The PDK used here is ASAP7 with modified .lib files: the timing, capacitance and power values were changed, while the .lef, .gds and wire RC files are unchanged. All results below are for the modified .lib, and differ from what the original PDK gives.

$ cat src/rtl/exp_accel_stream_if.sv
// Stream handshake bundle for exp_accel_stream: sample input,
// exponential engine sequencing and result write channel.
interface exp_accel_stream_if #(
  parameter int V_W    = 5,
  parameter int U_W    = 2,
  parameter int X_W    = 16,
  parameter int INT_W  = 2,
  parameter int FRAC_W = 16,
  parameter int DEPTH  = 4
);
  localparam int OUT_W = INT_W + FRAC_W + (2**U_W) - 1;
  localparam int LW    = $clog2(DEPTH) + 1;

  logic              inValid;
  logic [V_W-1:0]    inV;
  logic [U_W-1:0]    inU;
  logic              inReady;

  logic              engStart;
  logic [X_W-1:0]    engX;
  logic              engDone;
  logic [INT_W-1:0]  engInt;
  logic [FRAC_W-1:0] engFrac;

  logic              wrReq;
  logic              wrAck;
  logic [OUT_W-1:0]  wrData;
  logic              wDone;

  logic              busy;
  logic [LW-1:0]     fifoLevel;

  modport master (
    output inValid, inV, inU,
    output engDone, engInt, engFrac,
    output wrAck,
    input  inReady, engStart, engX,
    input  wrReq, wrData, wDone,
    input  busy, fifoLevel
  );

  modport slave (
    input  inValid, inV, inU,
    input  engDone, engInt, engFrac,
    input  wrAck,
    output inReady, engStart, engX,
    output wrReq, wrData, wDone,
    output busy, fifoLevel
  );
endinterface

$ cat src/rtl/exp_accel_stream.sv
// Streaming exponential sequencer: FIFO of (v,u) samples, one engine
// run per sample, result shifted by u and offered on a held write.
module exp_accel_stream #(
  parameter int V_W     = 5,
  parameter int U_W     = 2,
  parameter int X_W     = 16,
  parameter int X_SHIFT = 8,
  parameter int INT_W   = 2,
  parameter int FRAC_W  = 16,
  parameter int DEPTH   = 4
) (
  input logic clk,
  input logic rst,
  exp_accel_stream_if.slave bus
);
  localparam int OUT_W = INT_W + FRAC_W + (2**U_W) - 1;
  localparam int AW    = $clog2(DEPTH);
  localparam int LW    = AW + 1;

  typedef enum logic [2:0] {
    IDLE,
    LOAD,
    START,
    WAIT,
    WRITE,
    DONE
  } state_t;

  state_t state;
  state_t nextState;

  logic [V_W-1:0] memV [DEPTH];
  logic [U_W-1:0] memU [DEPTH];

  logic [AW:0]      wrPtr;
  logic [AW:0]      rdPtr;
  logic [LW-1:0]    level;
  logic             full;
  logic             empty;
  logic             push;
  logic             pop;

  logic [X_W-1:0]   xReg;
  logic [U_W-1:0]   uReg;
  logic [OUT_W-1:0] dataReg;

  logic             engStart;
  logic             wrReq;
  logic             wDone;
  logic             busy;

  // Wrap bit in the pointers makes full/empty a plain subtraction
  assign level = wrPtr - rdPtr;
  assign full  = (level == LW'(DEPTH));
  assign empty = (level == '0);
  assign push  = bus.inValid && !full;
  assign pop   = (state == LOAD);

  always_ff @(posedge clk) begin
    if (push) begin
      memV[wrPtr[AW-1:0]] <= bus.inV;
      memU[wrPtr[AW-1:0]] <= bus.inU;
    end
  end

  always_ff @(posedge clk or negedge rst) begin
    if (!rst) begin
      wrPtr <= '0;
      rdPtr <= '0;
    end else begin
      if (push) wrPtr <= wrPtr + 1'b1;
      if (pop)  rdPtr <= rdPtr + 1'b1;
    end
  end

  always_ff @(posedge clk or negedge rst) begin
    if (!rst) state <= IDLE;
    else      state <= nextState;
  end

  always_comb begin
    nextState = state;
    unique case (state)
      IDLE:  if (!empty) nextState = LOAD;
      LOAD:  nextState = START;
      START: nextState = WAIT;
      WAIT:  if (bus.engDone) nextState = WRITE;
      WRITE: begin
        if (bus.wrAck) nextState = empty ? DONE : LOAD;
      end
      DONE:  nextState = IDLE;
      default: nextState = IDLE;
    endcase
  end

  always_comb begin
    engStart = 1'b0;
    wrReq    = 1'b0;
    wDone    = 1'b0;
    busy     = 1'b1;
    unique case (state)
      IDLE:  busy     = 1'b0;
      START: engStart = 1'b1;
      WRITE: wrReq    = 1'b1;
      DONE:  wDone    = 1'b1;
      default: ;
    endcase
  end

  // Operand and shift are latched at pop so the FIFO slot can refill
  always_ff @(posedge clk or negedge rst) begin
    if (!rst) begin
      xReg    <= '0;
      uReg    <= '0;
      dataReg <= '0;
    end else begin
      if (state == LOAD) begin
        xReg <= X_W'(memV[rdPtr[AW-1:0]]) << X_SHIFT;
        uReg <= memU[rdPtr[AW-1:0]];
      end
      if (state == WAIT && bus.engDone) begin
        dataReg <= OUT_W'({bus.engInt, bus.engFrac}) << uReg;
      end
    end
  end

  assign bus.inReady   = !full;
  assign bus.engStart  = engStart;
  assign bus.engX      = xReg;
  assign bus.wrReq     = wrReq;
  assign bus.wrData    = dataReg;
  assign bus.wDone     = wDone;
  assign bus.busy      = busy;
  assign bus.fifoLevel = level;
endmodule

$ cat src/flat_wrapper.sv
// flat-port wrapper written by rule: the top's interface ports become plain ports
module exp_accel_stream_flat 
#(
  parameter int V_W     = 5,
  parameter int U_W     = 2,
  parameter int X_W     = 16,
  parameter int X_SHIFT = 8,
  parameter int INT_W   = 2,
  parameter int FRAC_W  = 16,
  parameter int DEPTH   = 4
)
  (clk, rst, bus_inValid, bus_inV, bus_inU, bus_engDone, bus_engInt, bus_engFrac, bus_wrAck, bus_inReady, bus_engStart, bus_engX, bus_wrReq, bus_wrData, bus_wDone, bus_busy, bus_fifoLevel);
  exp_accel_stream_if #(.V_W(V_W), .U_W(U_W), .X_W(X_W), .INT_W(INT_W), .FRAC_W(FRAC_W), .DEPTH(DEPTH)) bus_i ();
  input logic clk;
  input logic rst;
  input wire logic [$bits(bus_i.inValid)-1:0] bus_inValid;
  input wire logic [$bits(bus_i.inV)-1:0] bus_inV;
  input wire logic [$bits(bus_i.inU)-1:0] bus_inU;
  input wire logic [$bits(bus_i.engDone)-1:0] bus_engDone;
  input wire logic [$bits(bus_i.engInt)-1:0] bus_engInt;
  input wire logic [$bits(bus_i.engFrac)-1:0] bus_engFrac;
  input wire logic [$bits(bus_i.wrAck)-1:0] bus_wrAck;
  output wire logic [$bits(bus_i.inReady)-1:0] bus_inReady;
  output wire logic [$bits(bus_i.engStart)-1:0] bus_engStart;
  output wire logic [$bits(bus_i.engX)-1:0] bus_engX;
  output wire logic [$bits(bus_i.wrReq)-1:0] bus_wrReq;
  output wire logic [$bits(bus_i.wrData)-1:0] bus_wrData;
  output wire logic [$bits(bus_i.wDone)-1:0] bus_wDone;
  output wire logic [$bits(bus_i.busy)-1:0] bus_busy;
  output wire logic [$bits(bus_i.fifoLevel)-1:0] bus_fifoLevel;
  assign bus_i.inValid = bus_inValid;
  assign bus_i.inV = bus_inV;
  assign bus_i.inU = bus_inU;
  assign bus_i.engDone = bus_engDone;
  assign bus_i.engInt = bus_engInt;
  assign bus_i.engFrac = bus_engFrac;
  assign bus_i.wrAck = bus_wrAck;
  assign bus_inReady = bus_i.inReady;
  assign bus_engStart = bus_i.engStart;
  assign bus_engX = bus_i.engX;
  assign bus_wrReq = bus_i.wrReq;
  assign bus_wrData = bus_i.wrData;
  assign bus_wDone = bus_i.wDone;
  assign bus_busy = bus_i.busy;
  assign bus_fifoLevel = bus_i.fifoLevel;
  exp_accel_stream #(.V_W(V_W), .U_W(U_W), .X_W(X_W), .X_SHIFT(X_SHIFT), .INT_W(INT_W), .FRAC_W(FRAC_W), .DEPTH(DEPTH)) u_core (.clk(clk), .rst(rst), .bus(bus_i));
endmodule
$ cat config.mk
export PLATFORM = asap7
export DESIGN_NAME = exp_accel_stream_flat
export DESIGN_NICKNAME = d
export VERILOG_FILES = /design/src/rtl/exp_accel_stream_if.sv /design/src/rtl/exp_accel_stream.sv /design/src/flat_wrapper.sv
export SDC_FILE = /design/constraint.sdc
export NUM_CORES = 1
export LEC_CHECK = 0
export BC_NLDM_LIB_FILES = /design/modified/asap7sc7p5t_AO_RVT_FF_nldm_211120.lib /design/modified/asap7sc7p5t_INVBUF_RVT_FF_nldm_220122.lib /design/modified/asap7sc7p5t_OA_RVT_FF_nldm_211120.lib /design/modified/asap7sc7p5t_SIMPLE_RVT_FF_nldm_211120.lib /design/modified/asap7sc7p5t_SEQ_RVT_FF_nldm_220123.lib
export BUFFER_PORTS_ARGS = -buffer_cell BUFx2_ASAP7_75t_R
export CAP_MARGIN = 10
export CORE_UTILIZATION = 30
export CORNER = BC
export DETAILED_ROUTE_END_ITERATION = 10
export GPL_TIMING_DRIVEN = 0
export PLACE_DENSITY = 0.47
export SLEW_MARGIN = 20
export SYNTH_ARGS = -nofsm -noshare
export SYNTH_HDL_FRONTEND = slang
export SYNTH_SLANG_ARGS = --single-unit
$ cat constraint.sdc
# times in ps, capacitances in fF
create_clock -name clk -period 310 [get_ports clk]
set_input_delay 62 -clock clk [delete_from_list [all_inputs] [get_ports clk]]
set_output_delay 62 -clock clk [all_outputs]
set_load 2 [all_outputs]
$ cat asap7_excerpts/config.mk
# From asap7/config.mk (excerpt)
# The design's config.mk overrides what is set with ?=.
export DONT_USE_CELLS          = *x1p*_ASAP7* *xp*_ASAP7*
export DONT_USE_CELLS          += SDF* ICG*
export IO_PLACER_H             ?= M4
export IO_PLACER_V             ?= M5
export PLACE_DENSITY ?= 0.60
export MIN_ROUTING_LAYER       ?= M2
export MIN_CLK_ROUTING_LAYER   ?= M4
export MAX_ROUTING_LAYER       ?= M7
$ cat asap7_excerpts/tech.lef
# From asap7/lef/asap7_tech_1x_201209.lef (excerpt)
LAYER M2
  TYPE ROUTING ;
  DIRECTION HORIZONTAL ;
  WIDTH 0.018 ;
  PITCH 0.045 0.036 ;
END M2
LAYER M3
  TYPE ROUTING ;
  DIRECTION VERTICAL ;
  PITCH 0.036 ;
  WIDTH 0.018 ;
END M3
LAYER M4
  TYPE ROUTING ;
  DIRECTION HORIZONTAL ;
  PITCH 0.048 ;
  WIDTH 0.024 ;
END M4
LAYER M5
  TYPE ROUTING ;
  DIRECTION VERTICAL ;
  PITCH 0.048 ;
  WIDTH 0.024 ;
END M5
LAYER M6
  TYPE ROUTING ;
  DIRECTION HORIZONTAL ;
  PITCH 0.064 ;
  WIDTH 0.032 ;
END M6
LAYER M7
  TYPE ROUTING ;
  DIRECTION VERTICAL ;
  PITCH 0.064 ;
  WIDTH 0.032 ;
  TYPE ROUTING ;
  DIRECTION VERTICAL ;
END M7
# From asap7/lef/asap7sc7p5t_28_R_1x_220121a.lef (excerpt)
SITE asap7sc7p5t
  CLASS CORE ;
  SIZE 0.054 BY 0.270 ;
END asap7sc7p5t
$ cat asap7_excerpts/setRC.tcl
# From asap7/setRC.tcl (excerpt)
# kohm/um and fF/um, for estimates until the routed wires are extracted.
set_layer_rc -layer M2 -resistance 4.62311E-02 -capacitance 1.84542E-01
set_layer_rc -layer M3 -resistance 3.63251E-02 -capacitance 1.53955E-01
set_layer_rc -layer M4 -resistance 2.03083E-02 -capacitance 1.89434E-01
set_layer_rc -layer M5 -resistance 1.93005E-02 -capacitance 1.71593E-01
set_layer_rc -layer M6 -resistance 1.18619E-02 -capacitance 1.76146E-01
set_layer_rc -layer M7 -resistance 1.25311E-02 -capacitance 1.47030E-01
set_wire_rc -signal -resistance 3.23151E-02 -capacitance 1.73323E-01
set_wire_rc -clock -resistance 5.13971E-02 -capacitance 1.44549E-01
$ cat asap7_excerpts/modified/cells.lib
/* Modified .lib (not the original ASAP7 values) */
/* Excerpt of the modified library that the flow read. It holds, for a selection of cell families,
   the type with the most instances after synthesis of the first run. Some cells of the worst setup
   path after synthesis of the first run are included. Delay tables are given for some arcs of that
   path, cut to the rows and columns near its slews and loads. Of an arc's conditions, only those
   that set its delay on the path are kept. The other tables are samples, cut to their first index
   points. Units and nominal conditions, the same in each file, are given once. Other cells,
   attributes and tables are omitted. */
/* /design/modified/asap7sc7p5t_AO_RVT_FF_nldm_211120.lib (modified) */
library (asap7sc7p5t_AO_RVT_FF_nldm_211120) {
  delay_model : table_lookup;
  capacitive_load_unit (1,ff);
  leakage_power_unit : "1pW";
  time_unit : "1ps";
  voltage_unit : "1V";
  input_threshold_pct_fall : 50;
  input_threshold_pct_rise : 50;
  nom_voltage : 0.77;
  output_threshold_pct_fall : 50;
  output_threshold_pct_rise : 50;
  slew_lower_threshold_pct_fall : 10;
  slew_lower_threshold_pct_rise : 10;
  slew_upper_threshold_pct_fall : 90;
  slew_upper_threshold_pct_rise : 90;
  lu_table_template (delay_template_7x7_x1) {
    variable_1 : input_net_transition;
    variable_2 : total_output_net_capacitance;
  }
  cell (AO21x1_ASAP7_75t_R) {
    area : 0.08748;
    leakage_power () {
      value : 77.9143;
    }
    pin (Y) {
      direction : output;
      function : "(A1 * A2) + (B)";
      timing () {
        related_pin : "A1";
        timing_sense : positive_unate;
        timing_type : combinational;
        cell_rise (delay_template_7x7_x1) {
          index_1 ("5, 10");
          index_2 ("0.72, 1.44");
          values ( \
            "15.8741, 18.8025", \
            "17.0044, 19.9376" \
          );
        }
      }
    }
    pin (A1) {
      direction : input;
      capacitance : 0.539407;
      rise_capacitance : 0.539407;
      fall_capacitance : 0.532089;
    }
    pin (A2) {
      direction : input;
      capacitance : 0.551731;
      rise_capacitance : 0.551731;
      fall_capacitance : 0.551581;
    }
    pin (B) {
      direction : input;
      capacitance : 0.551983;
      rise_capacitance : 0.545332;
      fall_capacitance : 0.551983;
    }
  }
}
/* /design/modified/asap7sc7p5t_INVBUF_RVT_FF_nldm_220122.lib (modified) */
library (asap7sc7p5t_INVBUF_RVT_FF_nldm_211120) {
  lu_table_template (delay_template_7x7_x1) {
    variable_1 : input_net_transition;
    variable_2 : total_output_net_capacitance;
  }
  power_lut_template (power_template_7x7_x1) {
    variable_1 : input_transition_time;
    variable_2 : total_output_net_capacitance;
  }
  cell (BUFx2_ASAP7_75t_R) {
    area : 0.0729;
    leakage_power () {
      value : 59.1454;
    }
    pin (Y) {
      direction : output;
      function : "A";
    }
    pin (A) {
      direction : input;
      capacitance : 0.54819;
      rise_capacitance : 0.54819;
      fall_capacitance : 0.547871;
    }
  }
  cell (BUFx6f_ASAP7_75t_R) {
    area : 0.1458;
    pin (Y) {
      direction : output;
      function : "A";
      timing () {
        related_pin : "A";
        timing_sense : positive_unate;
        timing_type : combinational;
        cell_fall (delay_template_7x7_x1) {
          index_1 ("10, 20, 40");
          index_2 ("5.76, 11.52");
          values ( \
            "12.8863, 15.2607", \
            "15.5528, 17.8837", \
            "19.4274, 21.8664" \
          );
        }
      }
    }
    pin (A) {
      direction : input;
      capacitance : 1.2665;
      rise_capacitance : 1.2665;
      fall_capacitance : 1.26314;
    }
  }
  cell (INVx1_ASAP7_75t_R) {
    area : 0.04374;
    leakage_power () {
      value : 20.8744;
    }
    pin (Y) {
      direction : output;
      function : "!A";
      timing () {
        related_pin : "A";
        timing_sense : negative_unate;
        timing_type : combinational;
        cell_fall (delay_template_7x7_x1) {
          index_1 ("10, 20, 40");
          index_2 ("0.72, 1.44");
          values ( \
            "4.72834, 6.34937", \
            "5.95312, 8.12816", \
            "7.48082, 10.4134" \
          );
        }
      }
      internal_power () {
        related_pin : "A";
        rise_power (power_template_7x7_x1) {
          index_1 ("5, 10, 20");
          index_2 ("0.72, 1.44");
          values ( \
            "0.227926, 0.234743", \
            "0.219454, 0.223557", \
            "0.222413, 0.224017" \
          );
        }
      }
    }
    pin (A) {
      direction : input;
      capacitance : 0.635856;
      rise_capacitance : 0.635821;
      fall_capacitance : 0.635856;
    }
  }
}
/* /design/modified/asap7sc7p5t_OA_RVT_FF_nldm_211120.lib (modified) */
library (asap7sc7p5t_OA_RVT_FF_nldm_211120) {
  lu_table_template (delay_template_7x7_x1) {
    variable_1 : input_net_transition;
    variable_2 : total_output_net_capacitance;
  }
  power_lut_template (power_template_7x7_x1) {
    variable_1 : input_transition_time;
    variable_2 : total_output_net_capacitance;
  }
  cell (OA211x2_ASAP7_75t_R) {
    area : 0.11664;
    leakage_power () {
      value : 87.896;
    }
    pin (Y) {
      direction : output;
      function : "(A1 * B * C) + (A2 * B * C)";
      timing () {
        related_pin : "A1";
        timing_sense : positive_unate;
        timing_type : combinational;
        cell_rise (delay_template_7x7_x1) {
          index_1 ("5, 10, 20");
          index_2 ("1.44, 2.88, 5.76");
          values ( \
            "16.2616, 18.6845, 22.6864", \
            "17.4541, 19.7967, 23.8178", \
            "19.7502, 22.1496, 26.1556" \
          );
        }
      }
      internal_power () {
        related_pin : "C";
        when : "(!A1 * A2 * B)";
        rise_power (power_template_7x7_x1) {
          index_1 ("5, 10, 20");
          index_2 ("1.44, 2.88");
          values ( \
            "0.266058, 0.273013", \
            "0.263591, 0.270311", \
            "0.260528, 0.266206" \
          );
        }
      }
    }
    pin (A1) {
      direction : input;
      capacitance : 0.443756;
      rise_capacitance : 0.440044;
      fall_capacitance : 0.443756;
    }
    pin (A2) {
      direction : input;
      capacitance : 0.467744;
      rise_capacitance : 0.467455;
      fall_capacitance : 0.467744;
    }
    pin (B) {
      direction : input;
      capacitance : 0.358354;
      rise_capacitance : 0.358354;
      fall_capacitance : 0.352839;
    }
    pin (C) {
      direction : input;
      capacitance : 0.366754;
      rise_capacitance : 0.366754;
      fall_capacitance : 0.360096;
    }
  }
}
/* /design/modified/asap7sc7p5t_SIMPLE_RVT_FF_nldm_211120.lib (modified) */
library (asap7sc7p5t_SIMPLE_RVT_FF_nldm_250407) {
  lu_table_template (delay_template_7x7) {
    variable_1 : input_net_transition;
    variable_2 : total_output_net_capacitance;
  }
  cell (AND2x2_ASAP7_75t_R) {
    area : 0.08748;
    cell_leakage_power : 84.0783;
    leakage_power () {
      value : 84.0783;
    }
    pin (Y) {
      direction : output;
      function : "(A * B)";
      timing () {
        related_pin : "B";
        timing_sense : positive_unate;
        timing_type : combinational;
        cell_fall (delay_template_7x7) {
          index_1 ("5, 10");
          index_2 ("1.44, 2.88, 5.76");
          values ( \
            "12.3972, 14.3936, 17.7938", \
            "13.8586, 15.8553, 19.2585" \
          );
        }
      }
    }
    pin (A) {
      direction : input;
      capacitance : 0.395869;
      rise_capacitance : 0.395869;
      fall_capacitance : 0.387965;
    }
    pin (B) {
      direction : input;
      capacitance : 0.403908;
      rise_capacitance : 0.403297;
      fall_capacitance : 0.403908;
    }
  }
  cell (FAx1_ASAP7_75t_R) {
    area : 0.20412;
    cell_leakage_power : 157.064;
    leakage_power () {
      value : 157.064;
    }
    pin (CON) {
      direction : output;
      function : "(!A * !B) + (!A * !CI) + (!B * !CI)";
      timing () {
        related_pin : "CI";
        timing_sense : negative_unate;
        timing_type : combinational;
        when : "(!A * B)";
        cell_rise (delay_template_7x7) {
          index_1 ("5, 10, 20");
          index_2 ("0.72, 1.44, 2.88");
          values ( \
            "18.9995, 24.4734, 35.1488", \
            "21.0093, 26.5186, 37.2707", \
            "25.3545, 30.8391, 41.6023" \
          );
        }
      }
    }
    pin (SN) {
      direction : output;
      function : "(A * B * !CI) + (A * !B * CI) + (!A * B * CI) + (!A * !B * !CI)";
    }
    pin (A) {
      direction : input;
      capacitance : 1.40986;
      rise_capacitance : 1.40986;
      fall_capacitance : 1.40857;
    }
    pin (B) {
      direction : input;
      capacitance : 1.54697;
      rise_capacitance : 1.54471;
      fall_capacitance : 1.54697;
    }
    pin (CI) {
      direction : input;
      capacitance : 1.13939;
      rise_capacitance : 1.13784;
      fall_capacitance : 1.13939;
    }
  }
  cell (NAND2x1_ASAP7_75t_R) {
    area : 0.08748;
    cell_leakage_power : 51.116;
    leakage_power () {
      value : 51.116;
    }
    pin (Y) {
      direction : output;
      function : "(!A) + (!B)";
      timing () {
        related_pin : "A";
        timing_sense : negative_unate;
        timing_type : combinational;
        cell_rise (delay_template_7x7) {
          index_1 ("5, 10, 20");
          index_2 ("1.44, 2.88");
          values ( \
            "9.7572, 13.6493", \
            "11.4082, 15.3268", \
            "14.6909, 18.764" \
          );
        }
      }
    }
    pin (A) {
      direction : input;
      capacitance : 1.04661;
      rise_capacitance : 1.04661;
      fall_capacitance : 1.01395;
    }
    pin (B) {
      direction : input;
      capacitance : 1.04813;
      rise_capacitance : 1.04657;
      fall_capacitance : 1.04813;
    }
  }
  cell (NOR2x1_ASAP7_75t_R) {
    area : 0.08748;
    cell_leakage_power : 49.084;
    leakage_power () {
      value : 49.084;
    }
    pin (Y) {
      direction : output;
      function : "(!A * !B)";
      timing () {
        related_pin : "A";
        timing_sense : negative_unate;
        timing_type : combinational;
        cell_rise (delay_template_7x7) {
          index_1 ("5, 10, 20");
          index_2 ("0.72, 1.44");
          values ( \
            "8.03138, 10.2675", \
            "9.47399, 11.7814", \
            "11.3325, 14.0836" \
          );
        }
      }
    }
    pin (A) {
      direction : input;
      capacitance : 1.13302;
      rise_capacitance : 1.09486;
      fall_capacitance : 1.13302;
    }
    pin (B) {
      direction : input;
      capacitance : 1.14836;
      rise_capacitance : 1.14836;
      fall_capacitance : 1.14632;
    }
  }
  cell (OR3x1_ASAP7_75t_R) {
    area : 0.08748;
    cell_leakage_power : 51.6928;
    leakage_power () {
      value : 51.6928;
    }
    pin (Y) {
      direction : output;
      function : "(A) + (B) + (C)";
      timing () {
        related_pin : "A";
        timing_sense : positive_unate;
        timing_type : combinational;
        cell_rise (delay_template_7x7) {
          index_1 ("5, 10, 20");
          index_2 ("0.72, 1.44, 2.88");
          values ( \
            "10.2851, 12.4281, 16.4448", \
            "11.734, 13.8797, 17.9041", \
            "13.713, 15.8896, 19.9691" \
          );
        }
      }
    }
    pin (A) {
      direction : input;
      capacitance : 0.640621;
      rise_capacitance : 0.640621;
      fall_capacitance : 0.639418;
    }
    pin (B) {
      direction : input;
      capacitance : 0.600923;
      rise_capacitance : 0.589431;
      fall_capacitance : 0.600923;
    }
    pin (C) {
      direction : input;
      capacitance : 0.633343;
      rise_capacitance : 0.6205;
      fall_capacitance : 0.633343;
    }
  }
  cell (TIEHIx1_ASAP7_75t_R) {
    area : 0.04374;
    cell_leakage_power : 0.622689;
    leakage_power () {
      value : 0.622689;
    }
    pin (H) {
      direction : output;
      function : "1";
    }
  }
  cell (XNOR2x1_ASAP7_75t_R) {
    area : 0.17496;
    pin (Y) {
      direction : output;
      function : "(A * B) + (!A * !B)";
      timing () {
        related_pin : "B";
        timing_sense : positive_unate;
        timing_type : combinational;
        when : "A";
        cell_rise (delay_template_7x7) {
          index_1 ("10, 20, 40, 80, 160");
          index_2 ("1.44, 2.88, 5.76");
          values ( \
            "17.6904, 20.2967, 24.8429", \
            "19.532, 22.1588, 26.7148", \
            "22.2647, 24.9465, 29.6021", \
            "26.2121, 28.9829, 33.698", \
            "31.3827, 34.2828, 39.1799" \
          );
        }
      }
    }
    pin (A) {
      direction : input;
      capacitance : 1.46266;
      rise_capacitance : 1.42382;
      fall_capacitance : 1.46266;
    }
    pin (B) {
      direction : input;
      capacitance : 1.47834;
      rise_capacitance : 1.46591;
      fall_capacitance : 1.47834;
    }
  }
  cell (XNOR2x2_ASAP7_75t_R) {
    area : 0.16038;
    cell_leakage_power : 95.7063;
    leakage_power () {
      value : 95.7063;
    }
    pin (Y) {
      direction : output;
      function : "(A * B) + (!A * !B)";
    }
    pin (A) {
      direction : input;
      capacitance : 0.941549;
      rise_capacitance : 0.935972;
      fall_capacitance : 0.941549;
    }
    pin (B) {
      direction : input;
      capacitance : 0.882476;
      rise_capacitance : 0.882476;
      fall_capacitance : 0.798849;
    }
  }
}
/* /design/modified/asap7sc7p5t_SEQ_RVT_FF_nldm_220123.lib (modified) */
library (asap7sc7p5t_SEQ_RVT_FF_nldm_220123) {
  lu_table_template (delay_template_7x7) {
    variable_1 : input_net_transition;
    variable_2 : total_output_net_capacitance;
  }
  power_lut_template (passive_power_template_7x1) {
    variable_1 : input_transition_time;
  }
  cell (DFFASRHQNx1_ASAP7_75t_R) {
    area : 0.37908;
    leakage_power () {
      value : 146.817;
    }
    pin (QN) {
      direction : output;
      function : "IQN";
      timing () {
        related_pin : "CLK";
        timing_sense : non_unate;
        timing_type : rising_edge;
        cell_rise (delay_template_7x7) {
          index_1 ("5, 10, 20");
          index_2 ("2.88, 5.76, 11.52");
          values ( \
            "43.064, 52.0646, 67.3752", \
            "44.4851, 53.4837, 68.8287", \
            "47.0032, 56.0047, 71.3439" \
          );
        }
      }
    }
    pin (CLK) {
      direction : input;
      capacitance : 0.427679;
      rise_capacitance : 0.427679;
      fall_capacitance : 0.427514;
      internal_power () {
        when : "(!D * !RESETN * !SETN * !QN)";
        rise_power (passive_power_template_7x1) {
          index_1 ("5, 10, 20");
          values ( \
            "0.291015, 0.286804, 0.282726" \
          );
        }
      }
    }
    pin (D) {
      direction : input;
      capacitance : 0.529915;
      rise_capacitance : 0.529915;
      fall_capacitance : 0.527434;
    }
    pin (RESETN) {
      direction : input;
      capacitance : 0.682473;
      rise_capacitance : 0.682473;
      fall_capacitance : 0.680258;
    }
    pin (SETN) {
      direction : input;
      capacitance : 0.989791;
      rise_capacitance : 0.987793;
      fall_capacitance : 0.989791;
    }
    ff (IQN,IQNN) {
      clear : "!SETN";
      clocked_on : "CLK";
      next_state : "!D";
      preset : "!RESETN";
    }
  }
}
# results with the modified .lib
Use of the excerpt's cells after synthesis of the first run
Cells by type
  INVx1: number 81, area of all instances 3.543 µm²
  OA211x2: number 65, area of all instances 7.582 µm²
  DFFASRHQNx1: number 37, area of all instances 14.026 µm²
  BUFx2: number 33, area of all instances 2.406 µm²
  NAND2x1: number 29, area of all instances 2.537 µm²
  AO21x1: number 28, area of all instances 2.449 µm²
  OR3x1: number 26, area of all instances 2.274 µm²
  AND2x2: number 8, area of all instances 0.700 µm²
  XNOR2x2: number 5, area of all instances 0.802 µm²
  XNOR2x1: number 4, area of all instances 0.700 µm²
  BUFx6f: number 2, area of all instances 0.292 µm²
  FAx1: number 1, area of all instances 0.204 µm²
  NOR2x1: number 1, area of all instances 0.087 µm²
  TIEHIx1: number 1, area of all instances 0.044 µm²
  types not in the excerpt (14): number 99, area of all instances 16.723 µm²
  all cells: number 420, area of all instances 54.369 µm²

Worst setup path after synthesis of the first run, arc by arc
No wires, ideal clock.
Start of the path
  path type: reg2out
  launch clock arrival: 0.0 ps
Arc by arc
  DFFASRHQNx1: arc CLK -> QN, edges rise -> rise, input slew 0.0 ps, fanout 5, load capacitance 3.57 fF, arc delay 43.8 ps
  BUFx2: arc A -> Y, edges rise -> rise, input slew 29.2 ps, fanout 10, load capacitance 5.15 fF, arc delay 21.0 ps
  INVx1: arc A -> Y, edges rise -> fall, input slew 16.1 ps, fanout 2, load capacitance 0.86 fF, arc delay 5.9 ps
  AND2x2: arc B -> Y, edges fall -> fall, input slew 6.8 ps, fanout 1, load capacitance 1.14 fF, arc delay 12.5 ps
  FAx1: arc CI -> CON, edges fall -> rise, input slew 6.3 ps, fanout 1, load capacitance 1.47 fF, arc delay 25.2 ps
  XNOR2x1: arc B -> Y, edges rise -> rise, input slew 52.5 ps, fanout 1, load capacitance 1.47 fF, arc delay 23.5 ps
  XNOR2x1: arc B -> Y, edges rise -> rise, input slew 22.8 ps, fanout 8, load capacitance 4.63 fF, arc delay 25.3 ps
  INVx2: arc A -> Y, edges rise -> fall, input slew 36.2 ps, fanout 4, load capacitance 3.47 fF, arc delay 10.6 ps
  BUFx6f: arc A -> Y, edges fall -> fall, input slew 13.1 ps, fanout 10, load capacitance 10.10 fF, arc delay 15.5 ps
  NAND2x1: arc A -> Y, edges fall -> rise, input slew 10.4 ps, fanout 1, load capacitance 2.00 fF, arc delay 13.1 ps
At the end point
  arrival: 196.4 ps
  required time: 248.0 ps
  path slack: 51.6 ps

# results with the modified .lib
==> impl_metrics.env, run 1 <==
export IMPL_status="completed"
export IMPL_globalplace_congestion=0.545
export IMPL_initialDrtViolationCount=98
export IMPL_n_antenna_cell=0
export IMPL_synthXorXnorAreaFrac_pct=2.76
export IMPL_numCtsBuffers=9
export IMPL_seq_area_um2=22.2
export IMPL_dp_final_hpwl_um=946
export IMPL_wl_per_cell_um=1.95
export IMPL_drt_pre_antenna_iters=4
export IMPL_layout_area_overhead_vs_synth_pct=22.0
export IMPL_slowest_stage="DFFASRHQNx1"
export IMPL_syn_avg_cell_area_um2=0.129
export IMPL_start_kind="flip-flop"
export IMPL_cp_arrival_ps=235
export IMPL_worstSetupEndpointType="output port"
export IMPL_yosysSeqAreaShare_pct=40.8
export IMPL_synth_comb_area_leader="compound AO/OA/AOI/OAI gates"
export IMPL_h_tree_depth=3
export IMPL_numPortBuffers=63
export IMPL_synth_seq_cells=65
export IMPL_finalCriticalPeriod_ps=297
export IMPL_synth_fa_ha_area_share_pct=0.375
export IMPL_grt_pass1_wl_mm=1.99
export IMPL_placed_cell_area_um2=63.8
export IMPL_multi_input_area_um2=25.5
export IMPL_p_leak_nw=26.3
export IMPL_relSlewSlack_pct=68.1
export IMPL_cp_max_fo=10
export IMPL_max_clock_freq_ghz=3.36
export IMPL_fillers=963
export IMPL_overflow=0
export IMPL_clkTransAtPathRegs_ps=13
export IMPL_finalHoldViolCount=0
export IMPL_avgViaCountPerCell=6.23
export IMPL_vias=4043
export IMPL_syn_area_um2=54.4
export IMPL_irDropWorstVdd_v=0.00585
export IMPL_cts_sinks=65
export IMPL_tightest_slew_ps=102
export IMPL_ant_nets=0
export IMPL_cp_cell_sequence="BUFx3 > INVx1 > AND2x2 > FAx1 > XNOR2x2 > XNOR2x1 > INVx2 > BUFx6f > NAND2x1 > BUFx2"
export IMPL_synth_warnings=1
export IMPL_fin_area_um2=66.3
export IMPL_clock_path_buffers=2
export IMPL_dieArea_um2=239
export IMPL_drive_above_1_share_pct=41.4
export IMPL_powerDensity_nw_per_um2=33500
export IMPL_finalClockSkew_ps=2.31
export IMPL_maxSlewViolCount=0
export IMPL_grt_pass1_vias=3858
export IMPL_clock_root_buffer="BUFx4"
export IMPL_final_nets=577
export IMPL_holdBufCountCts=0
export IMPL_fin_setup_tns_ps=0
export IMPL_period_share_pct=95.9
export IMPL_synth_compound_area_share_pct=31.2
export IMPL_core_um2=177
export IMPL_grt_max_degree=38
export IMPL_drv_cap=0
export IMPL_io_pins=75
export IMPL_crit_type="reg2out"
export IMPL_drc_errors=0
export IMPL_cpPeakStageDelay_ps=40
export IMPL_synthSimpleGateAreaFrac_pct=12.6
export IMPL_worst_hold_path_type="reg2reg"
export IMPL_synth_cell_types=28
export IMPL_path_delay_family="buffers and inverters"
export IMPL_insertion_delay_ps=39
export IMPL_start_util_pct=30.7
export IMPL_worst_path_buf_inv=5
export IMPL_fp_row_count=49
export IMPL_required_ps=248
export IMPL_setup_viol=0
export IMPL_cts_tree="done"
export IMPL_die_w_um=15.5
export IMPL_die_h_um=15.5
export IMPL_gr_usage_all_layers_pct=6.58
export IMPL_routed_wl_mm=1.26
export IMPL_synthCells=420
-- kinds of logic after synthesis --
family | count (synthesis)
flip-flops | 65
other | 2
buffers and inverters | 120
AND/OR/NAND/NOR | 77
adder cells (fa/ha/maj) | 1
XOR/XNOR | 9
AO/OA/AOI/OAI | 146
-- timing repair --
action / CTS / global route
gates cloned: 0 / 0
gates resized for setup: 0 / 3
pin swaps: 1 / 3
setup endpoints to repair: 2 / 2
setup buffers: 2 / 4
-- report_power, final --
group | switching, W | internal, W
combinational | 0.000678 | 0.000704
clock | 0.000110 | 0.000127
sequential | 0.0000931 | 0.000507
total | 0.000881 | 0.00134
-- synthesized netlist by cell type --
cell type | n | area (um2)
DFFASRHQNx1 | 37 | 14.0
OA21x2 | 16 | 1.63
AO211x2 | 7 | 1.63
AND2x2 | 8 | 0.700
OAI21x1 | 17 | 1.98
AOI21x1 | 9 | 1.05
INVx1 | 81 | 3.54
AND3x1 | 8 | 0.700
BUFx3 | 3 | 0.262
AOI211x1 | 3 | 0.525
AO21x1 | 28 | 2.45
XNOR2x1 | 4 | 0.700
BUFx6f | 2 | 0.292
NOR2x1 | 1 | 0.0875
NAND2x2 | 1 | 0.146
BUFx2 | 33 | 2.41
TIEHIx1 | 1 | 0.0437
OA211x2 | 65 | 7.58
TIELOx1 | 1 | 0.0437
AND4x1 | 3 | 0.306
AO32x1 | 1 | 0.117
DFFHQNx1 | 28 | 8.16
NAND2x1 | 29 | 2.54
FAx1 | 1 | 0.204
XNOR2x2 | 5 | 0.802
OR4x1 | 1 | 0.102
OR3x1 | 26 | 2.27
INVx2 | 1 | 0.0583
-- worst paths after layout --
kind | start | to | slack, ps | cells past startpoint
worst min-delay path | u_core.bus.wrData[12]$_DFFE_PN0P_ | u_core.bus.wrData[12]$_DFFE_PN0P_ | 33 | 1
worst max-delay path | u_core.rdPtr[0]$_DFFE_PN0P_ | bus_inReady | 13 | 10
worst min register to register | u_core.bus.wrData[12]$_DFFE_PN0P_ | u_core.bus.wrData[12]$_DFFE_PN0P_ | 33 | 1
worst max register to register | u_core.rdPtr[0]$_DFFE_PN0P_ | u_core.memV[0][2]$_DFFE_PP_ | 72 | 10
min in group asynchronous | rst | u_core.bus.wrData[4]$_DFFE_PN0P_ | 38 | 1
max in group asynchronous | rst | u_core.bus.engX[9]$_DFFE_PN0P_ | 251 | 1
-- cell usage in the layout, fill, tap and decap left out, types with 10 or more instances in the layout --
cell type and n:
OR3x1 26, DFFASRHQNx1 37, BUFx2 95, OA21x2 16
DFFHQNx1 28, INVx1 80, NAND2x1 29, AO21x1 28
TIEHIx1 37, TIELOx1 11, OAI21x1 17, OA211x2 65
BUFx3 10
-- through the flow --
step | std cells | total power (W) | util [%] | setup WS (ps) | hold slack [ps]
after floorplan | 466 | 0.00171 | - | 51.6 | 32.2
after global placement | 627 | 0.00196 | 36.0 | 21.1 | 33.2
after detailed placement | 627 | 0.00197 | 36.0 | 20.9 | 33.5
after CTS | 645 | 0.00222 | 37.2 | 0.661 | 33.7
after global routing | 649 | 0.00232 | 37.4 | -0.0109 | 34.7
final | 649 | 0.00222 | 37.4 | 12.7 | 33.3
-- layout make-up --
| type | count | area share, % |
|---|---|---|
| plain buffers | 38 | 4.48 |
| clock buffers | 13 | 2.62 |
| clock inverters | 3 | 0.330 |
| inverters | 82 | 5.45 |
| multi-input cells | 233 | 38.5 |
| flip-flops and latches | 65 | 33.5 |
| well taps | 98 | 4.31 |
| tie cells | 48 | 3.17 |
| repair buffers | 69 | 7.72 |
-- sequential cells by signal, indices dropped and copies added, names as in the netlist --
| signal | count |
|---|---|
| u_core.bus.engX | 5 |
| u_core.bus.wrData | 21 |
| u_core.memU | 8 |
| u_core.memV | 20 |
| u_core.rdPtr | 3 |
| u_core.state | 3 |
| u_core.uReg | 2 |
| u_core.wrPtr | 3 |
-- worst reg2reg max path, stage delays in order (launching register included) --
cell         delay [ps]
DFFASRHQNx1          40
BUFx3                14
INVx1                 5
AND2x2               13
FAx1                 24
XNOR2x2              34
XNOR2x1              20
BUFx3                18
BUFx3                17
OAI21x1              21
AO21x1               24
-- metal layers --
metal / vias up / global-route usage (%) / routed length, um
M7: - / 0 / 0
M6: 0 / 0 / 2
M5: 2 / 2.64 / 53
M4: 51 / 2.01 / 80
M3: 180 / 11.9 / 572
M2: 2203 / 15.9 / 553
M1: 1607 / - / -
No activity file was read; power rests on OpenSTA's default activity.
==> run 2: changes to the inputs <==
BUFFER_PORTS_ARGS = not set   (was -buffer_cell BUFx2_ASAP7_75t_R)
CORE_UTILIZATION = 45   (was 30)
DONT_BUFFER_PORTS = 1   (was not set)
PLACE_DENSITY = 0.59   (was 0.47)
# results with the modified .lib
==> impl_metrics.env, run 2 (synthesis gave the netlist of run 1 again) <==
export IMPL_p_leak_nw=24.7
export IMPL_cts_sinks=65
export IMPL_drt_pre_antenna_iters=3
export IMPL_clock_path_buffers=2
export IMPL_vias=3856
export IMPL_layout_area_overhead_vs_synth_pct=13.1
export IMPL_clkTransAtPathRegs_ps=14
export IMPL_insertion_delay_ps=39
export IMPL_largest_reg_flops=21
export IMPL_fin_setup_tns_ps=0
export IMPL_drv_cap=0
export IMPL_wl_m3_um=473
export IMPL_final_cell_mix="INVx1 (80), OA211x2 (65), DFFASRHQNx1 (37), TIEHIx1 (37), BUFx2 (32)"
export IMPL_die_w_um=13.0
export IMPL_finalClockSkew_ps=2.31
export IMPL_period_share_pct=95.3
export IMPL_m2Wirelength_um=456
export IMPL_die_h_um=13.0
export IMPL_initialDrtViolationCount=93
export IMPL_powerDensity_nw_per_um2=35000
export IMPL_cp_arrival_ps=234
export IMPL_crit_type="reg2out"
export IMPL_clock_root_buffer="BUFx4"
export IMPL_final_nets=510
export IMPL_io_pins=75
export IMPL_numCtsBuffers=9
export IMPL_n_antenna_cell=0
export IMPL_fp_row_count=40
export IMPL_max_clock_freq_ghz=3.38
export IMPL_slowest_stage="DFFASRHQNx1"
export IMPL_final_common_cell="INVx1"
export IMPL_drc_errors=0
export IMPL_fillers=679
export IMPL_maxSlewViolCount=0
export IMPL_grt_util_m4_pct=2.87
export IMPL_numPortBuffers=0
export IMPL_core_um2=118
export IMPL_ant_nets=0
export IMPL_relSlewSlack_pct=75.6
export IMPL_dp_final_hpwl_um=837
export IMPL_irDropWorstVdd_v=0.0109
export IMPL_finalCriticalPeriod_ps=296
export IMPL_required_ps=248
export IMPL_path_common_cell="XNOR2x1"
export IMPL_rsz0062_at_grt="false"
export IMPL_dieArea_um2=169
export IMPL_drive_above_1_share_pct=33.1
export IMPL_routed_wl_mm=1.13
export IMPL_worstSetupEndpointType="output port"
export IMPL_cp_max_fo=10
export IMPL_wl_per_cell_um=2.00
export IMPL_cp_cell_sequence="BUFx3 > INVx1 > AND2x2 > FAx1 > XNOR2x1 > XNOR2x1 > INVx2 > BUFx6f > NAND2x1"
export IMPL_gr_usage_all_layers_pct=8.40
export IMPL_tightest_slew_ps=78.2
export IMPL_cpPeakStageDelay_ps=40
export IMPL_grt_busiest_layer="M2"
export IMPL_grt_pass1_wl_mm=1.77
export IMPL_wl_m4_um=125
export IMPL_cts_tree="done"
export IMPL_holdBufCountCts=0
export IMPL_grtUsagem2_pct=20.5
export IMPL_setup_viol=0
export IMPL_finalHoldViolCount=0
export IMPL_gr_usage_m3_pct=14.1
export IMPL_hold_ws_ps=5.92
export IMPL_start_util_pct=45.9
export IMPL_overflow=0
export IMPL_grt_pass1_vias=3455
export IMPL_globalplace_congestion=0.564
export IMPL_status="completed"
export IMPL_avgViaCountPerCell=6.84
export IMPL_h_tree_depth=3
export IMPL_grt_max_degree=38
export IMPL_start_kind="flip-flop"
export IMPL_worst_hold_path_type="in2async"
[run 2: final cells by class]
cell class              count  area, um2  share of cell area (%)
inverters                  82       3.62                    5.88
repair buffers              2      0.175                   0.284
plain buffers              38       2.97                    4.84
clock inverters             2      0.175                   0.284
tie cells                  48       2.10                    3.41
well taps                  80       2.33                    3.79
flip-flops and latches     65       22.2                    36.1
clock buffers              14       2.41                    3.91
multi-input cells         233       25.5                    41.5
[run 2: critical path, delay by kind of cell (launching register included)]
family | cells | cell delay, ps
XOR/XNOR | 2 | 48
adder cells (fa/ha/maj) | 1 | 27
buffers and inverters | 4 | 49
flip-flops | 1 | 40
AND/OR/NAND/NOR | 2 | 28
[run 2: path summary, 6_finish.rpt]
check	cells past startpoint	slack, ps	to	from
worst max-delay path	9	14	bus_inReady	u_core.rdPtr[0]$_DFFE_PN0P_
worst min-delay path	0	6	u_core.bus.wrData[10]$_DFFE_PN0P_	rst
worst max register to register	10	73	u_core.memV[2][2]$_DFFE_PP_	u_core.rdPtr[0]$_DFFE_PN0P_
worst min register to register	1	33	u_core.bus.wrData[7]$_DFFE_PN0P_	u_core.bus.wrData[7]$_DFFE_PN0P_
max in group asynchronous	0	290	u_core.bus.engX[8]$_DFFE_PN0P_	rst
min in group clk	2	31	u_core.state[2]$_DFFE_PN0P_	bus_wrAck
[run 2: report_power, final]
part | internal [W] | total, W | switching (W)
clock network | 0.000183 | 0.000298 | 0.000115
registers | 0.000507 | 0.000602 | 0.0000955
logic | 0.000619 | 0.00125 | 0.000635
[run 2: per-stage QoR]
step	std cells	util, %	worst slack [ps]	power [W]	cell area [um2]
4_1_cts	563	51.8	4.27	0.00215	61.4
6_report	564	51.9	14.5	0.00215	61.5
3_5_place_dp	546	49.6	33.9	0.00185	58.7
5_1_grt	564	51.9	3.03	0.00224	61.5
3_3_place_gp	546	49.6	34.3	0.00185	58.7
2_1_floorplan	466	-	51.6	0.00171	56.4
[run 2: routing by layer]
| metal | up-vias | share of wire [%] |
|---|---|---|
| M7 | - | 0 |
| M6 | 0 | 0 |
| M5 | 0 | 6.6 |
| M4 | 59 | 11 |
| M3 | 256 | 42 |
| M2 | 2075 | 40 |
| M1 | 1466 | - |
[run 2: what timing repair did]
action / CTS / global route
pin swaps: 0 / 2
resized for setup: 0 / 2
setup endpoints to repair: 1 / 1
setup buffers: 1 / 1
==> run 3: changes to the inputs <==
CORE_ASPECT_RATIO = 1.1   (was not set)
# results with the modified .lib
==> impl_metrics.env, run 3 (synthesis gave the netlist of run 1 again) <==
export IMPL_numCtsBuffers=9
export IMPL_grt_pass1_vias=3449
export IMPL_layout_area_overhead_vs_synth_pct=11.7
export IMPL_clock_root_buffer="BUFx4"
export IMPL_drt_pre_antenna_iters=3
export IMPL_h_tree_depth=3
export IMPL_relSlewSlack_pct=74.7
export IMPL_p_leak_nw=24.0
export IMPL_fin_setup_tns_ps=0
export IMPL_wl_per_cell_um=1.92
export IMPL_drc_errors=0
export IMPL_fillers=638
export IMPL_clock_path_buffers=2
export IMPL_cp_startpoint="u_core.rdPtr[0]$_DFFE_PN0P_"
export IMPL_seq_area_um2=22.2
export IMPL_powerDensity_nw_per_um2=33900
export IMPL_n_antenna_cell=0
export IMPL_r2r_end="u_core.memV[0][2]$_DFFE_PP_"
export IMPL_finalCriticalPeriod_ps=297
export IMPL_irDropWorstVdd_v=0.00908
export IMPL_grt_max_degree=38
export IMPL_path_delay_family="buffers and inverters"
export IMPL_worst_hold_path_type="in2async"
export IMPL_drive_above_1_share_pct=32.9
export IMPL_clkTransAtPathRegs_ps=13
export IMPL_cts_sinks=65
export IMPL_avgViaCountPerCell=6.58
export IMPL_holdBufCountCts=0
export IMPL_die_h_um=13.5
export IMPL_final_nets=510
export IMPL_cp_arrival_ps=235
export IMPL_fp_row_count=42
export IMPL_cp_cell_sequence="BUFx2 > INVx1 > AND2x2 > FAx1 > XNOR2x1 > XNOR2x1 > INVx2 > BUFx6f > NAND2x1"
export IMPL_cp_max_fo=10
export IMPL_crit_type="reg2out"
export IMPL_ant_nets=0
export IMPL_status="completed"
export IMPL_hold_ws_ps=6.49
export IMPL_multi_input_area_um2=25.5
export IMPL_maxSlewViolCount=0
export IMPL_rsz0062_at_grt="false"
export IMPL_fin_area_um2=60.7
export IMPL_slowest_stage="DFFASRHQNx1"
export IMPL_start_util_pct=46.0
export IMPL_insertion_delay_ps=39
export IMPL_vias=3739
export IMPL_ctsResizeCount=0
export IMPL_cts_tree="done"
export IMPL_overflow=0
export IMPL_io_pins=75
export IMPL_finalHoldViolCount=0
export IMPL_r2r_start="u_core.rdPtr[0]$_DFFE_PN0P_"
export IMPL_globalplace_congestion=0.544
export IMPL_max_clock_freq_ghz=3.36
export IMPL_dp_final_hpwl_um=857
export IMPL_start_kind="flip-flop"
export IMPL_initialDrtViolationCount=93
export IMPL_routed_wl_mm=1.09
export IMPL_dieArea_um2=169
export IMPL_tightest_slew_ps=80.9
export IMPL_r2r_setup_slack_ps=71
export IMPL_worst_path_buf_inv=4
export IMPL_core_um2=118
export IMPL_placed_cell_area_um2=58.8
export IMPL_path_common_cell="XNOR2x1"
export IMPL_grt_pass1_wl_mm=1.74
export IMPL_die_w_um=12.5
export IMPL_drv_cap=0
export IMPL_final_cell_mix="INVx1 (81), OA211x2 (65), DFFASRHQNx1 (37), TIEHIx1 (37), BUFx2 (36)"
export IMPL_required_ps=248
export IMPL_finalClockSkew_ps=2.11
export IMPL_setup_viol=0
export IMPL_gr_usage_all_layers_pct=8.26
export IMPL_cpPeakStageDelay_ps=41
export IMPL_period_share_pct=95.9
export IMPL_final_common_cell="INVx1"
export IMPL_largest_reg_flops=21
export IMPL_total_power_w=0.00206
export IMPL_reg2reg_depth=10
export IMPL_numPortBuffers=0
export IMPL_worstSetupEndpointType="output port"
==> run 3: changes by cell type in the layout (fill, tap and decap cells not counted) <==
cell | before | now
BUFx2 | 32 | 36
BUFx24 | 2 | 0
BUFx3 | 6 | 5
BUFx6f | 3 | 2
INVx1 | 80 | 81
INVx3 | 0 | 1
INVx4 | 2 | 0
==> run 3: repair_timing <==
action,in CTS,in global routing
setup buffers,2,0
endpoints found under the hold margin,0,0
setup endpoints to repair,2,0
==> run 3: area by class of cell <==
cell class,count,share of cell area [%]
buffer,38,4.87
clock buffer,14,2.64
clock inverter,2,0.216
inverter,82,5.93
multi-input combinational,233,42.0
sequential,65,36.5
tap,84,4.03
tie,48,3.46
timing repair buffer,2,0.288
==> run 3: worst max path at each step <==
| stage | end | slack [ps] | cells after the start |
|---|---|---|---|
| floorplan | bus_inReady | 52 | 9 |
| global placement | bus_inReady | 32 | 9 |
| detailed placement | bus_inReady | 31 | 9 |
| CTS | bus_inReady | 11 | 9 |
| global route | bus_inReady | 2 | 9 |
| finish | bus_inReady | 13 | 9 |
==> run 3: metrics by stage <==
step	setup slack, ps	instances	utilization [%]
after floorplan	51.6	466	-
after global placement	31.7	550	49.8
after detailed placement	30.5	550	49.8
after CTS	10.5	568	51.4
after global routing	2.07	568	51.4
final	12.6	568	51.4
==> run 3: per-layer routing <==
metal | routed length, um | GRT usage [%]
M7 | 0 | 0
M6 | 0 | 0
M5 | 43 | 2.95
M4 | 119 | 3.80
M3 | 544 | 16.6
M2 | 386 | 17.1
==> run 3: report_power, final <==
group / total [W] / leakage (nW) / switching [W] / internal (W)
sequential: 0.000606 / 6.63 / 0.0000984 / 0.000507
clock: 0.000212 / 0.917 / 0.000102 / 0.000110
combinational: 0.00124 / 16.4 / 0.000623 / 0.000618
total: 0.00206 / 24.0 / 0.000824 / 0.00123
==> run 3: worst register-to-register path: stages (launching register included) <==
cell and delay [ps]:
DFFASRHQNx1 41, BUFx2 22, INVx1 8, AND2x2 14, FAx1 22, XNOR2x1 26
XNOR2x1 22, BUFx3 17, BUFx3 17, OAI21x1 20, AO21x1 23
